## src/rtl/fsb_cycle_ctl_pkg.sv

```systemverilog
// Shared types for the FSB cycle sequencer: FSM states, device classes,
// counter modes and the select-decode / wait-state helpers.
package fsb_cyc_pkg;

   typedef enum logic [2:0] {
      IDLE,
      WAIT,
      IOWAIT,
      UNMAP,
      ACK,
      ERR
   } state_e;

   typedef enum logic [2:0] {
      CLS_RAM,
      CLS_ROM,
      CLS_SND,
      CLS_IO,
      CLS_NONE
   } dev_cls_e;

   // Clearing the timeout counter is a load of zero.
   typedef enum logic [1:0] {
      CNT_HOLD,
      CNT_LOAD,
      CNT_DEC,
      CNT_INC
   } cnt_mode_e;

   function automatic dev_cls_e decode_cls(input logic iocs, input logic snd,
                                           input logic rom, input logic ram);
      if (iocs)      return CLS_IO;
      else if (snd)  return CLS_SND;
      else if (rom)  return CLS_ROM;
      else if (ram)  return CLS_RAM;
      else           return CLS_NONE;
   endfunction

   function automatic int unsigned cls_ws(input dev_cls_e cls,
                                          input int unsigned ram_ws,
                                          input int unsigned rom_ws,
                                          input int unsigned snd_ws);
      case (cls)
         CLS_RAM: return ram_ws;
         CLS_ROM: return rom_ws;
         CLS_SND: return snd_ws;
         default: return 0;
      endcase
   endfunction

endpackage

```

## src/rtl/fsb_cycle_ctl_if.sv

```systemverilog
// CPU-side bus of the FSB cycle sequencer: strobe, chip selects, IOB bridge
// status in; termination pins and status out.
interface fsb_cycle_ctl_if;
   logic nAS_FSB;
   logic RAMCS;
   logic ROMCS;
   logic SndRAMCSWR;
   logic IOCS;
   logic Ready_IOBS;
   logic nBERR_IOB;
   logic nDTACK_FSB;
   logic nBERR_FSB;
   logic Busy;
   logic ErrIO;

   modport master (
      output nAS_FSB, RAMCS, ROMCS, SndRAMCSWR, IOCS, Ready_IOBS, nBERR_IOB,
      input  nDTACK_FSB, nBERR_FSB, Busy, ErrIO
   );

   modport slave (
      input  nAS_FSB, RAMCS, ROMCS, SndRAMCSWR, IOCS, Ready_IOBS, nBERR_IOB,
      output nDTACK_FSB, nBERR_FSB, Busy, ErrIO
   );
endinterface

```

## src/rtl/fsb_cycle_ctl_ws_cnt.sv

```systemverilog
// Loadable counter shared by the wait-state and timeout paths: load,
// decrement stopping at zero, or increment saturating at TERM.
module fsb_ws_cnt
   import fsb_cyc_pkg::*;
#(
   parameter int unsigned CNT_W = 8,
   parameter int unsigned TERM  = 255
) (
   input  logic             clk,
   input  logic             rst_n,
   input  cnt_mode_e        mode_i,
   input  logic [CNT_W-1:0] load_i,
   output logic             zero_o,
   output logic             term_o
);

   localparam logic [CNT_W-1:0] TERM_V = CNT_W'(TERM);

   logic [CNT_W-1:0] cnt_q;

   always_ff @(posedge clk or negedge rst_n) begin
      if (!rst_n) begin
         // NOTE: state registers use non-blocking assignments so every flop
         // samples its inputs from before the edge, independent of block order.
         cnt_q <= '0;
      end else begin
         case (mode_i)
            CNT_LOAD: cnt_q <= load_i;
            CNT_DEC:  if (cnt_q != '0)     cnt_q <= cnt_q - 1'b1;
            CNT_INC:  if (cnt_q != TERM_V) cnt_q <= cnt_q + 1'b1;
            default:  cnt_q <= cnt_q;
         endcase
      end
   end

   assign zero_o = (cnt_q == '0);
   assign term_o = (cnt_q == TERM_V);

endmodule

```

## src/rtl/fsb_cycle_ctl.sv

```systemverilog
// FSB cycle sequencer: accepts each 68HC000 address strobe and terminates the
// cycle with DTACK after the device wait states, or BERR on IOB error/timeout.
module fsb_cycle_ctl
   import fsb_cyc_pkg::*;
#(
   parameter int unsigned RAM_WS = 0,
   parameter int unsigned ROM_WS = 2,
   parameter int unsigned SND_WS = 1,
   parameter int unsigned TO_CYC = 255,
   parameter int unsigned CNT_W  = 8
) (
   input  logic           CLK_FSB,
   input  logic           nRES,
   fsb_cycle_ctl_if.slave bus
);

   localparam bit PARAM_OK = ((TO_CYC >> CNT_W) == 0) && (RAM_WS < TO_CYC) &&
                             (ROM_WS < TO_CYC) && (SND_WS < TO_CYC);

   generate
      if (!PARAM_OK) begin : g_param_err
         $error("fsb_cycle_ctl: CNT_W too narrow for TO_CYC or a wait state >= TO_CYC");
      end
   endgenerate

   state_e           state_q;
   logic             dtack_n_q;
   logic             berr_n_q;
   logic             busy_q;
   logic             err_io_q;

   dev_cls_e         cls_now;
   logic             as_low;
   cnt_mode_e        wait_mode;
   cnt_mode_e        to_mode;
   logic [CNT_W-1:0] wait_load;
   logic             wait_zero;
   logic             wait_term;
   logic             to_zero;
   logic             to_term;
   logic             unused_flags;

   assign as_low  = !bus.nAS_FSB;
   assign cls_now = decode_cls(bus.IOCS, bus.SndRAMCSWR, bus.ROMCS, bus.RAMCS);

   always_comb begin
      // NOTE: every output of this block gets a default first so no path
      // through the case leaves a value held, which would infer a latch.
      wait_mode = CNT_HOLD;
      to_mode   = CNT_HOLD;
      wait_load = CNT_W'(cls_ws(cls_now, RAM_WS, ROM_WS, SND_WS));
      case (state_q)
         IDLE: begin
            if (as_low) begin
               if (cls_now == CLS_IO || cls_now == CLS_NONE) to_mode   = CNT_LOAD;
               else                                          wait_mode = CNT_LOAD;
            end
         end
         WAIT:          if (as_low) wait_mode = CNT_DEC;
         IOWAIT, UNMAP: if (as_low) to_mode   = CNT_INC;
         default: ;
      endcase
   end

   fsb_ws_cnt #(.CNT_W(CNT_W), .TERM(TO_CYC)) u_wait_cnt (
      .clk    (CLK_FSB),
      .rst_n  (nRES),
      .mode_i (wait_mode),
      .load_i (wait_load),
      .zero_o (wait_zero),
      .term_o (wait_term)
   );

   fsb_ws_cnt #(.CNT_W(CNT_W), .TERM(TO_CYC)) u_to_cnt (
      .clk    (CLK_FSB),
      .rst_n  (nRES),
      .mode_i (to_mode),
      .load_i ('0),
      .zero_o (to_zero),
      .term_o (to_term)
   );

   assign unused_flags = wait_term | to_zero;

   // An AS negation before termination aborts the cycle, even on the edge
   // where the wait count would otherwise have completed.
   always_ff @(posedge CLK_FSB or negedge nRES) begin
      if (!nRES) begin
         state_q   <= IDLE;
         dtack_n_q <= 1'b1;
         berr_n_q  <= 1'b1;
         busy_q    <= 1'b0;
         err_io_q  <= 1'b0;
      end else begin
         case (state_q)
            IDLE: begin
               if (as_low) begin
                  busy_q <= 1'b1;
                  case (cls_now)
                     CLS_IO:   state_q <= IOWAIT;
                     CLS_NONE: state_q <= UNMAP;
                     default:  state_q <= WAIT;
                  endcase
               end
            end
            WAIT: begin
               if (!as_low) begin
                  state_q <= IDLE;
                  busy_q  <= 1'b0;
               end else if (wait_zero) begin
                  state_q   <= ACK;
                  dtack_n_q <= 1'b0;
               end
            end
            IOWAIT: begin
               if (!as_low) begin
                  state_q <= IDLE;
                  busy_q  <= 1'b0;
               end else if (bus.Ready_IOBS) begin
                  state_q   <= ACK;
                  dtack_n_q <= 1'b0;
               end else if (!bus.nBERR_IOB) begin
                  state_q  <= ERR;
                  berr_n_q <= 1'b0;
                  err_io_q <= 1'b1;
               end else if (to_term) begin
                  state_q  <= ERR;
                  berr_n_q <= 1'b0;
                  err_io_q <= 1'b0;
               end
            end
            UNMAP: begin
               if (!as_low) begin
                  state_q <= IDLE;
                  busy_q  <= 1'b0;
               end else if (to_term) begin
                  state_q  <= ERR;
                  berr_n_q <= 1'b0;
                  err_io_q <= 1'b0;
               end
            end
            ACK, ERR: begin
               if (!as_low) begin
                  state_q   <= IDLE;
                  dtack_n_q <= 1'b1;
                  berr_n_q  <= 1'b1;
                  busy_q    <= 1'b0;
               end
            end
            default: begin
               state_q   <= IDLE;
               dtack_n_q <= 1'b1;
               berr_n_q  <= 1'b1;
               busy_q    <= 1'b0;
            end
         endcase
      end
   end

   assign bus.nDTACK_FSB = dtack_n_q;
   assign bus.nBERR_FSB  = berr_n_q;
   assign bus.Busy       = busy_q;
   assign bus.ErrIO      = err_io_q;

endmodule
```

## src/flat_wrapper.sv

```systemverilog
// flat-port wrapper written by rule: the top's interface ports become plain ports
module fsb_cycle_ctl_flat import fsb_cyc_pkg::*;
#(
   parameter int unsigned RAM_WS = 0,
   parameter int unsigned ROM_WS = 2,
   parameter int unsigned SND_WS = 1,
   parameter int unsigned TO_CYC = 255,
   parameter int unsigned CNT_W  = 8
)
  (CLK_FSB, nRES, bus_nAS_FSB, bus_RAMCS, bus_ROMCS, bus_SndRAMCSWR, bus_IOCS, bus_Ready_IOBS, bus_nBERR_IOB, bus_nDTACK_FSB, bus_nBERR_FSB, bus_Busy, bus_ErrIO);
  fsb_cycle_ctl_if bus_i ();
  input  logic CLK_FSB;
  input  logic nRES;
  input wire logic [$bits(bus_i.nAS_FSB)-1:0] bus_nAS_FSB;
  input wire logic [$bits(bus_i.RAMCS)-1:0] bus_RAMCS;
  input wire logic [$bits(bus_i.ROMCS)-1:0] bus_ROMCS;
  input wire logic [$bits(bus_i.SndRAMCSWR)-1:0] bus_SndRAMCSWR;
  input wire logic [$bits(bus_i.IOCS)-1:0] bus_IOCS;
  input wire logic [$bits(bus_i.Ready_IOBS)-1:0] bus_Ready_IOBS;
  input wire logic [$bits(bus_i.nBERR_IOB)-1:0] bus_nBERR_IOB;
  output wire logic [$bits(bus_i.nDTACK_FSB)-1:0] bus_nDTACK_FSB;
  output wire logic [$bits(bus_i.nBERR_FSB)-1:0] bus_nBERR_FSB;
  output wire logic [$bits(bus_i.Busy)-1:0] bus_Busy;
  output wire logic [$bits(bus_i.ErrIO)-1:0] bus_ErrIO;
  assign bus_i.nAS_FSB = bus_nAS_FSB;
  assign bus_i.RAMCS = bus_RAMCS;
  assign bus_i.ROMCS = bus_ROMCS;
  assign bus_i.SndRAMCSWR = bus_SndRAMCSWR;
  assign bus_i.IOCS = bus_IOCS;
  assign bus_i.Ready_IOBS = bus_Ready_IOBS;
  assign bus_i.nBERR_IOB = bus_nBERR_IOB;
  assign bus_nDTACK_FSB = bus_i.nDTACK_FSB;
  assign bus_nBERR_FSB = bus_i.nBERR_FSB;
  assign bus_Busy = bus_i.Busy;
  assign bus_ErrIO = bus_i.ErrIO;
  fsb_cycle_ctl #(.RAM_WS(RAM_WS), .ROM_WS(ROM_WS), .SND_WS(SND_WS), .TO_CYC(TO_CYC), .CNT_W(CNT_W)) u_core (.CLK_FSB(CLK_FSB), .nRES(nRES), .bus(bus_i));
endmodule
```

## config.mk

```make
export PLATFORM = asap7
export DESIGN_NAME = fsb_cycle_ctl_flat
export DESIGN_NICKNAME = d
export VERILOG_FILES = /design/src/rtl/fsb_cycle_ctl_pkg.sv /design/src/rtl/fsb_cycle_ctl_if.sv /design/src/rtl/fsb_cycle_ctl_ws_cnt.sv /design/src/rtl/fsb_cycle_ctl.sv /design/src/flat_wrapper.sv
export SDC_FILE = /design/constraint.sdc
export NUM_CORES = 1
export LEC_CHECK = 0
export BUFFER_PORTS_ARGS = -buffer_cell BUFx2_ASAP7_75t_R
export CORE_AREA = 2 2 8.2 8.4
export CORNER = BC
export CTS_CLUSTER_DIAMETER = 40
export CTS_CLUSTER_SIZE = 12
export DETAILED_ROUTE_END_ITERATION = 16
export DIE_AREA = 0 0 10.2 10.4
export PLACE_DENSITY_LB_ADDON = 0.3
export SETUP_SLACK_MARGIN = 5.0
export SKIP_CTS_REPAIR_TIMING = 1
export SLEW_MARGIN = 0
export SYNTH_ARGS = -nofsm -noshare
export SYNTH_HDL_FRONTEND = slang
export SYNTH_SLANG_ARGS = --single-unit
```

## constraint.sdc

```tcl
# times in ps, capacitances in fF
create_clock -name CLK_FSB -period 280 [get_ports CLK_FSB]
set_input_delay 56 -clock CLK_FSB [delete_from_list [all_inputs] [get_ports CLK_FSB]]
set_output_delay 56 -clock CLK_FSB [all_outputs]
set_load 2 [all_outputs]
```

==> impl_metrics.py, run 1 <==
metrics = {
    "timing": {
        "rsz0062_at_grt": "false",
        "fmax_mhz": 4340,
        "drv_slew": 0,
        "period_minus_slack_ps": 231,
        "setup_violations": 0,
        "fin_skew_ps": 3.11,
        "hold_viol_final": 0,
        "finalCritPeriodShare_pct": 82.4,
        "worst_pin_slew_ps": 76.1,
        "setup_tns_ps": 0,
        "slew_headroom_pct": 76.2,
    },
    "power": {
        "ir_worst_vdd_mv": 4.76,
        "totalPowerFinal_uw": 530,
        "p_comb_share_pct": 50.1,
        "p_leak_uw": 0.0121,
        "p_sw_uw": 230,
        "p_per_area_nw_per_um2": 21000,
        "p_int_uw": 299,
        "switching_share_pct": 43.5,
        "p_clk_share_pct": 10.4,
        "p_seq_share_pct": 39.5,
    },
    "routing": {
        "drtIter0Drc": 53,
        "dr_wl_m3_um": 210,
        "drt_first_pass_iters": 2,
        "routed_wirelength_um": 407,
        "route.vias.total": 1608,
        "vias_per_cell": 6.70,
        "drc": 0,
        "wl_per_cell_um": 1.70,
        "drt-m2-wl_um": 135,
        "ant_nets": 0,
        "dr_wl_m4_um": 45,
        "top_layer_used": "M5",
    },
    "outcome": {
        "status": "complete, no violations",
    },
    "synth": {
        "synth.area.top_cells": "DFFASRHQNx1, AND2x2, OAI21x1, AO21x1, NOR2x1",
        "netlist_area_um2": 22.3,
        "ys_seq_area_share_pct": 39.1,
        "yosys_most_used_dff": "DFFASRHQNx1",
        "ys_types": 38,
        "ys_ff_latch": 23,
        "synth_top_area_share_pct": 39.1,
        "syn_area_per_cell_um2": 0.139,
        "synth_most_common_cell": "DFFASRHQNx1",
        "async_flop_share_pct": 100,
        "synthCells": 161,
        "synth.largest_area_cell": "DFFASRHQNx1",
        "synth_warnings": 1,
        "synth_common_cells": "DFFASRHQNx1, INVx1, AND2x2",
    },
    "setup_path": {
        "crit_type": "flop to flop",
        "worstSetupStartpointType": "flop",
        "cp_num_buf_inv": 1,
        "required_ps": 305,
        "arrival_ps": 255,
        "cp_slowest_stage_delay_ps": 74,
        "crit_slowest_cell": "DFFASRHQNx1",
        "worstPathCellList": "NAND2x2 > INVx2 > FAx1 > AND5x1 > XNOR2x2 > AND2x2",
        "cp_max_fo": 11,
        "cp-end-kind": "flop",
        "cpLargestDelayFamily": "simple AND/OR/NAND/NOR gates",
    },
    "clock_network": {
        "insertion_delay_ps": 35,
        "clockBufferDepth": 2,
        "clock_sinks": 23,
        "cts_inserted_buffers": 3,
        "cts_tree": "built",
        "cts-root-buf": "BUFx2",
        "cts_max_level": 1,
        "clkTransAtPathRegs_ps": 27,
    },
    "die": {
        "die_x_um": 10.2,
        "ioPinCount": 13,
        "die_y_um": 10.4,
        "start_util_pct": 58.9,
        "rows": 23,
        "die-area_um2": 106,
        "core_area_um2": 37.9,
    },
    "global_route": {
        "grt_max_degree": 24,
        "grt_pass1_vias": 1523,
        "grt_pass1_wl_um": 699,
        "grt.total_usage_pct": 4.94,
        "grt_overflow": 0,
    },
    "place": {
        "dp_hpwl_um": 327,
        "place.gp.congestion": 0.530,
        "port_buffers": 12,
    },
    "layout": {
        "syn2layout_area_growth_pct": 13.1,
        "drive_gt1_share_pct": 28.9,
        "fillers": 191,
        "nets": 205,
        "diodes": 0,
    },
    "min_path": {
        "min_path_type": "primary input to async pin",
    },
    "run": {
        "maxCapViolCount": 0,
    },
}
-- worst reg2reg max path, delay by kind of cell (launching register included) --
kind / cells / stage delay [ps]
flip-flops: 1 / 74
adder cells (fa/ha/maj): 1 / 24
XOR/XNOR: 1 / 22
buffers and inverters: 1 / 21
AND/OR/NAND/NOR: 3 / 79
-- stage by stage --
stage	setup slack, ps	std cells	util (%)	hold WS, ps	cell area [um^2]
after floorplan	71.0	183	-	30.2	23.3
after global placement	46.1	236	65.8	38.3	24.9
after detailed placement	41.4	236	65.8	39.7	24.9
after CTS	52.4	240	66.6	27.0	25.2
after global routing	42.7	240	66.6	25.8	25.2
final	49.4	240	66.6	26.9	25.2
-- path summary, 6_finish.rpt --
check | from | to | slack (ps) | cells past startpoint
worst max register to register | u_core.state_q[2]$_DFFE_PN0P_ | u_core.u_to_cnt.cnt_q[6]$_DFFE_PN0P_ | 49 | 6
worst min-delay path | nRES | u_core.bus.ErrIO$_DFFE_PN0P_ | 27 | 1
min in group CLK_FSB | u_core.bus.nBERR_FSB$_DFFE_PN1P_ | u_core.bus.nBERR_FSB$_DFFE_PN1P_ | 40 | 1
worst max-delay path | u_core.state_q[2]$_DFFE_PN0P_ | u_core.u_to_cnt.cnt_q[6]$_DFFE_PN0P_ | 49 | 6
worst min register to register | u_core.bus.nBERR_FSB$_DFFE_PN1P_ | u_core.bus.nBERR_FSB$_DFFE_PN1P_ | 40 | 1
max in group asynchronous | nRES | u_core.bus.nDTACK_FSB$_DFFE_PN1P_ | 217 | 1
-- sequential cells by signal, indices dropped and copies added, names as in the netlist --
| name | count |
|---|---|
| u_core.bus.ErrIO | 1 |
| u_core.bus.nDTACK_FSB | 1 |
| u_core.u_wait_cnt.cnt_q | 8 |
| u_core.u_to_cnt.cnt_q | 8 |
| u_core.bus.Busy | 1 |
| u_core.state_q | 3 |
| u_core.bus.nBERR_FSB | 1 |
-- cell type report --
type	instances	area, um^2	area share (%)
flip-flops and latches	23	8.72	34.6
inverters	18	0.816	3.24
multi-input cells	112	12.0	47.6
tie cells	23	1.01	3.99
clock buffers	4	0.292	1.16
well taps	46	1.34	5.32
repair buffers	14	1.05	4.16
-- power by group through the flow --
stage | logic (uW) | clock network (uW) | registers (uW)
floorplan | 257 | 0 | 189
global placement | 259 | 0 | 210
detailed placement | 264 | 0 | 212
CTS | 265 | 56.2 | 209
global route | 278 | 59.9 | 213
finish | 265 | 55.2 | 209
-- kinds of logic (layout without fill, tap and decap cells) --
group / Yosys count / in the layout / share of synthesized area (%)
AOI/OAI and AO/OA: 40 / 40 / 19.9
xor gates and xnor gates: 6 / 6 / 4.31
adders and majority gates: 1 / 1 / 0.915
buffers and inverters: 25 / 36 / 6.93
DFF: 23 / 23 / 39.1
other: 1 / 23 / 0.196
and+or+nand+nor: 65 / 65 / 28.7
-- cell usage in the layout, fill, tap and decap left out, types with 2 or more instances in the layout --
| cell | synthesis | routed |
|---|---|---|
| BUFx2 | 2 | 16 |
| INVx1 | 16 | 16 |
| AND5x1 | 3 | 3 |
| XNOR2x2 | 3 | 3 |
| TIEHIx1 | 1 | 23 |
| DFFASRHQNx1 | 23 | 23 |
| AND4x1 | 2 | 2 |
| BUFx3 | 2 | 2 |
| AO32x1 | 4 | 4 |
| AND3x1 | 8 | 8 |
| AOI21x1 | 5 | 5 |
| AO21x1 | 10 | 10 |
| OR5x1 | 2 | 2 |
| AOI22x1 | 2 | 2 |
| AND2x2 | 13 | 13 |
| XOR2x2 | 3 | 3 |
| OR2x2 | 3 | 3 |
| NOR2x1 | 9 | 9 |
| NAND2x1 | 8 | 8 |
| OR4x1 | 6 | 6 |
| INVx2 | 2 | 2 |
| OAI21x1 | 8 | 8 |
| OA21x2 | 6 | 6 |
| OR3x1 | 5 | 5 |
-- metal layers --
layer,GRT usage (%),vias to the layer above
M1,-,607
M2,10.6,890
M3,10.2,101
M4,1.37,10
M5,1.85,0
M6,0,0
M7,0,-
No activity file was read; power rests on OpenSTA's default activity.
==> inputs of run 2 (changes only) <==
--- a/config.mk
+++ b/config.mk
@@ -5,13 +5,14 @@
 export SDC_FILE = /design/constraint.sdc
 export NUM_CORES = 1
 export LEC_CHECK = 0
+export ABC_AREA = 1
 export BUFFER_PORTS_ARGS = -buffer_cell BUFx2_ASAP7_75t_R
-export CORE_AREA = 2 2 8.2 8.4
+export CORE_AREA = 2 2 9.1 9.3
 export CORNER = BC
 export CTS_CLUSTER_DIAMETER = 40
 export CTS_CLUSTER_SIZE = 12
 export DETAILED_ROUTE_END_ITERATION = 16
-export DIE_AREA = 0 0 10.2 10.4
+export DIE_AREA = 0 0 11.1 11.3
 export PLACE_DENSITY_LB_ADDON = 0.3
 export SETUP_SLACK_MARGIN = 5.0
 export SKIP_CTS_REPAIR_TIMING = 1
==> constraint.sdc (replaced) <==
# times in ps, capacitances in fF
create_clock -name CLK_FSB -period 192 [get_ports CLK_FSB]
set_input_delay 38.4 -clock CLK_FSB [delete_from_list [all_inputs] [get_ports CLK_FSB]]
set_output_delay 38.4 -clock CLK_FSB [all_outputs]
set_load 2 [all_outputs]
==> run 2 against run 1 <==
  * The run now ends with setup timing unresolved
  * Via count rose by 20%
  * Combinational power rose to 3.6 times the previous value
  * Die area rose by 18%
  * Critical path type unchanged
  * Largest power group unchanged
==> impl_metrics.py, run 2 <==
metrics = {
    "layout": {
        "seq_area_um2": 8.72,
        "syn2layout_area_growth_pct": 26.2,
        "layout_commonest_cell": "BUFx3",
        "fillers": 282,
        "reg.largest.list": "u_core.u_to_cnt.cnt_q x8, u_core.u_wait_cnt.cnt_q x8, u_core.state_q x3",
        "diodes": 0,
        "final_cell_count_no_fill": 328,
        "drive_gt1_share_pct": 37.0,
        "final_cell_mix": "BUFx3, INVx1, OAI21x1, DFFASRHQNx1, TIEHIx1",
        "multi_input_area_um2": 15.7,
        "nets": 287,
    },
    "place": {
        "dp_hpwl_um": 394,
        "placed_cells": 317,
        "place.gp.congestion": 0.553,
        "dp_slack_ps": 0.582,
        "port_buffers": 12,
    },
    "synth": {
        "synth_xor_area_share_pct": 4.85,
        "ys_seq_area_share_pct": 33.0,
        "ys_types": 34,
        "synth_top_area_share_pct": 33.0,
        "synth-compound-area-share_pct": 29.4,
        "synthSimpleGateAreaFrac_pct": 24.1,
        "synthCells": 203,
        "synth_warnings": 1,
        "synth.area.top_cells": "DFFASRHQNx1, OAI21x1, AO21x1, NOR2x1, INVx1",
        "synth_adder_area_share_pct": 0.772,
        "synth_most_common_cell": "INVx1",
        "synth_comb_area_leader": "compound AO/OA/AOI/OAI gates",
        "async_flop_share_pct": 100,
        "yosys_most_used_dff": "DFFASRHQNx1",
        "ys_ff_latch": 23,
        "syn_area_per_cell_um2": 0.130,
        "synth_common_cells": "INVx1, OAI21x1, DFFASRHQNx1",
        "synth.largest_area_cell": "DFFASRHQNx1",
        "netlist_area_um2": 26.4,
    },
    "die": {
        "die_y_um": 11.3,
        "start_util_pct": 53.6,
        "core_area_um2": 49.3,
        "die-area_um2": 125,
        "rows": 26,
        "die_x_um": 11.1,
        "ioPinCount": 13,
    },
    "timing": {
        "setup_violations": 1,
        "rsz0062_at_grt": "true",
        "slew_headroom_pct": 75.8,
        "period_minus_slack_ps": 193,
        "hold_viol_final": 0,
        "setup_slack_ps": -0.882,
        "fmax_mhz": 5180,
        "fin_skew_ps": 3.39,
        "finalCritPeriodShare_pct": 100,
        "drv_slew": 0,
        "worst_pin_slew_ps": 77.5,
        "setup_tns_ps": -0.882,
    },
    "clock_network": {
        "clkTransAtPathRegs_ps": 30,
        "cts-root-buf": "BUFx2",
        "cts_tree": "built",
        "clock_sinks": 23,
        "cts_max_level": 1,
        "clockBufferDepth": 2,
        "cts_inserted_buffers": 3,
        "insertion_delay_ps": 36,
    },
    "setup_path": {
        "arrival_ps": 217,
        "cp-end-kind": "flop",
        "worstSetupStartpointType": "flop",
        "cp_max_fo": 6,
        "crit_type": "flop to flop",
        "required_ps": 216,
    },
    "power": {
        "p_clk_share_pct": 6.2,
        "p_leak_uw": 0.0192,
        "p_per_area_nw_per_um2": 40700,
        "switching_share_pct": 44.8,
        "ir_worst_vdd_mv": 6.73,
        "p_int_uw": 750,
        "totalPowerFinal_uw": 1360,
        "p_sw_uw": 609,
        "p_comb_share_pct": 70.6,
        "p_seq_share_pct": 23.2,
    },
    "global_route": {
        "grt.total_usage_pct": 4.81,
        "grt_overflow": 0,
        "grt_pass1_wl_um": 797,
        "grt_max_degree": 24,
        "grt_pass1_vias": 1806,
    },
    "run": {
        "maxCapViolCount": 0,
    },
    "routing": {
        "ant_nets": 0,
        "vias_per_cell": 5.88,
        "drtIter0Drc": 15,
        "drt_first_pass_iters": 2,
        "drc": 0,
        "wl_per_cell_um": 1.43,
        "routed_wirelength_um": 469,
        "route.vias.total": 1927,
    },
    "min_path": {
        "min_path_type": "primary input to async pin",
    },
    "outcome": {
        "violations": "setup timing",
        "status": "complete, but fails checks",
    },
}
run 2: changes by cell type in the layout (fill, tap and decap cells not counted), sizes merged, moves of 6 or more:
cell	change
BUF	+38
OAI21	+17
INV	+16
NOR2	+10
AO21	+6
AOI21	+6
NAND2	+6
OA21	+6
OR4	-6
run 2: logic make-up (layout without fill, tap and decap cells):
group,after synthesis,in the layout
AND/OR/NAND/NOR,60,60
flip-flops,23,23
XOR/XNOR,8,8
AO/OA/AOI/OAI,71,71
adder cells (fa/ha/maj),1,1
buffers and inverters,39,90
other,1,23
run 2: per-stage QoR:
stage | hold slack [ps] | utilization [%] | area (um^2)
5_1_grt | 9.68 | 67.7 | 33.4
3_3_place_gp | 38.0 | 65.5 | 32.3
4_1_cts | 10.1 | 66.1 | 32.6
3_5_place_dp | 38.3 | 65.5 | 32.3
2_1_floorplan | 12.6 | - | 27.5
6_report | 9.95 | 67.7 | 33.4
run 2: layer usage:
metal  global-route usage [%]  part of all wire [%]  wire [um]  up-vias
M3                       10.3                    53        248       75
M6                          0                     0          0        0
M2                       10.5                    38        178     1058
M1                          -                     -          -      782
M4                      0.962                   5.8         27       12
M7                          0                     0          0        -
M5                       1.31                   3.0         14        0
run 2: path summary, 6_finish.rpt:
check / start / endpoint / slack (ps) / depth (start not counted)
hold reg to reg: u_core.bus.nDTACK_FSB$_DFFE_PN1P_ / u_core.bus.nDTACK_FSB$_DFFE_PN1P_ / 39 / 1
setup reg to reg: u_core.state_q[1]$_DFFE_PN0P_ / u_core.u_to_cnt.cnt_q[6]$_DFFE_PN0P_ / -0.9 / 9
setup / recovery: u_core.state_q[1]$_DFFE_PN0P_ / u_core.u_to_cnt.cnt_q[6]$_DFFE_PN0P_ / -0.9 / 9
min in group CLK_FSB: bus_nBERR_IOB / u_core.bus.ErrIO$_DFFE_PN0P_ / 26 / 3
max in group asynchronous: nRES / u_core.bus.nDTACK_FSB$_DFFE_PN1P_ / 146 / 1
hold / removal: nRES / u_core.u_to_cnt.cnt_q[6]$_DFFE_PN0P_ / 10 / 1
run 2: power groups by stage:
stage / clock, uW / sequential [uW] / combinational [uW]
6_report: 84.2 / 315 / 959
5_1_grt: 89.4 / 320 / 1000
4_1_cts: 85.1 / 317 / 916
3_5_place_dp: 0 / 322 / 914
3_3_place_gp: 0 / 320 / 908
2_1_floorplan: 0 / 317 / 719
run 2: cell type report:
class | count | area share [%]
clock buffers | 4 | 0.874
inverters | 34 | 4.81
multi-input cells | 140 | 47.1
flip-flops and latches | 23 | 26.1
well taps | 52 | 4.55
tie cells | 23 | 3.02
repair buffers | 52 | 13.5
run 2: worst max-delay path, stage by stage (launching register included):
cell and delay, ps:
DFFASRHQNx1 56, NOR2x2 15, NAND2x2 18, INVx3 11, FAx1 17, INVx1 10
NOR2x1 16, NAND3x1 11, AND2x2 18, NOR2x1 7
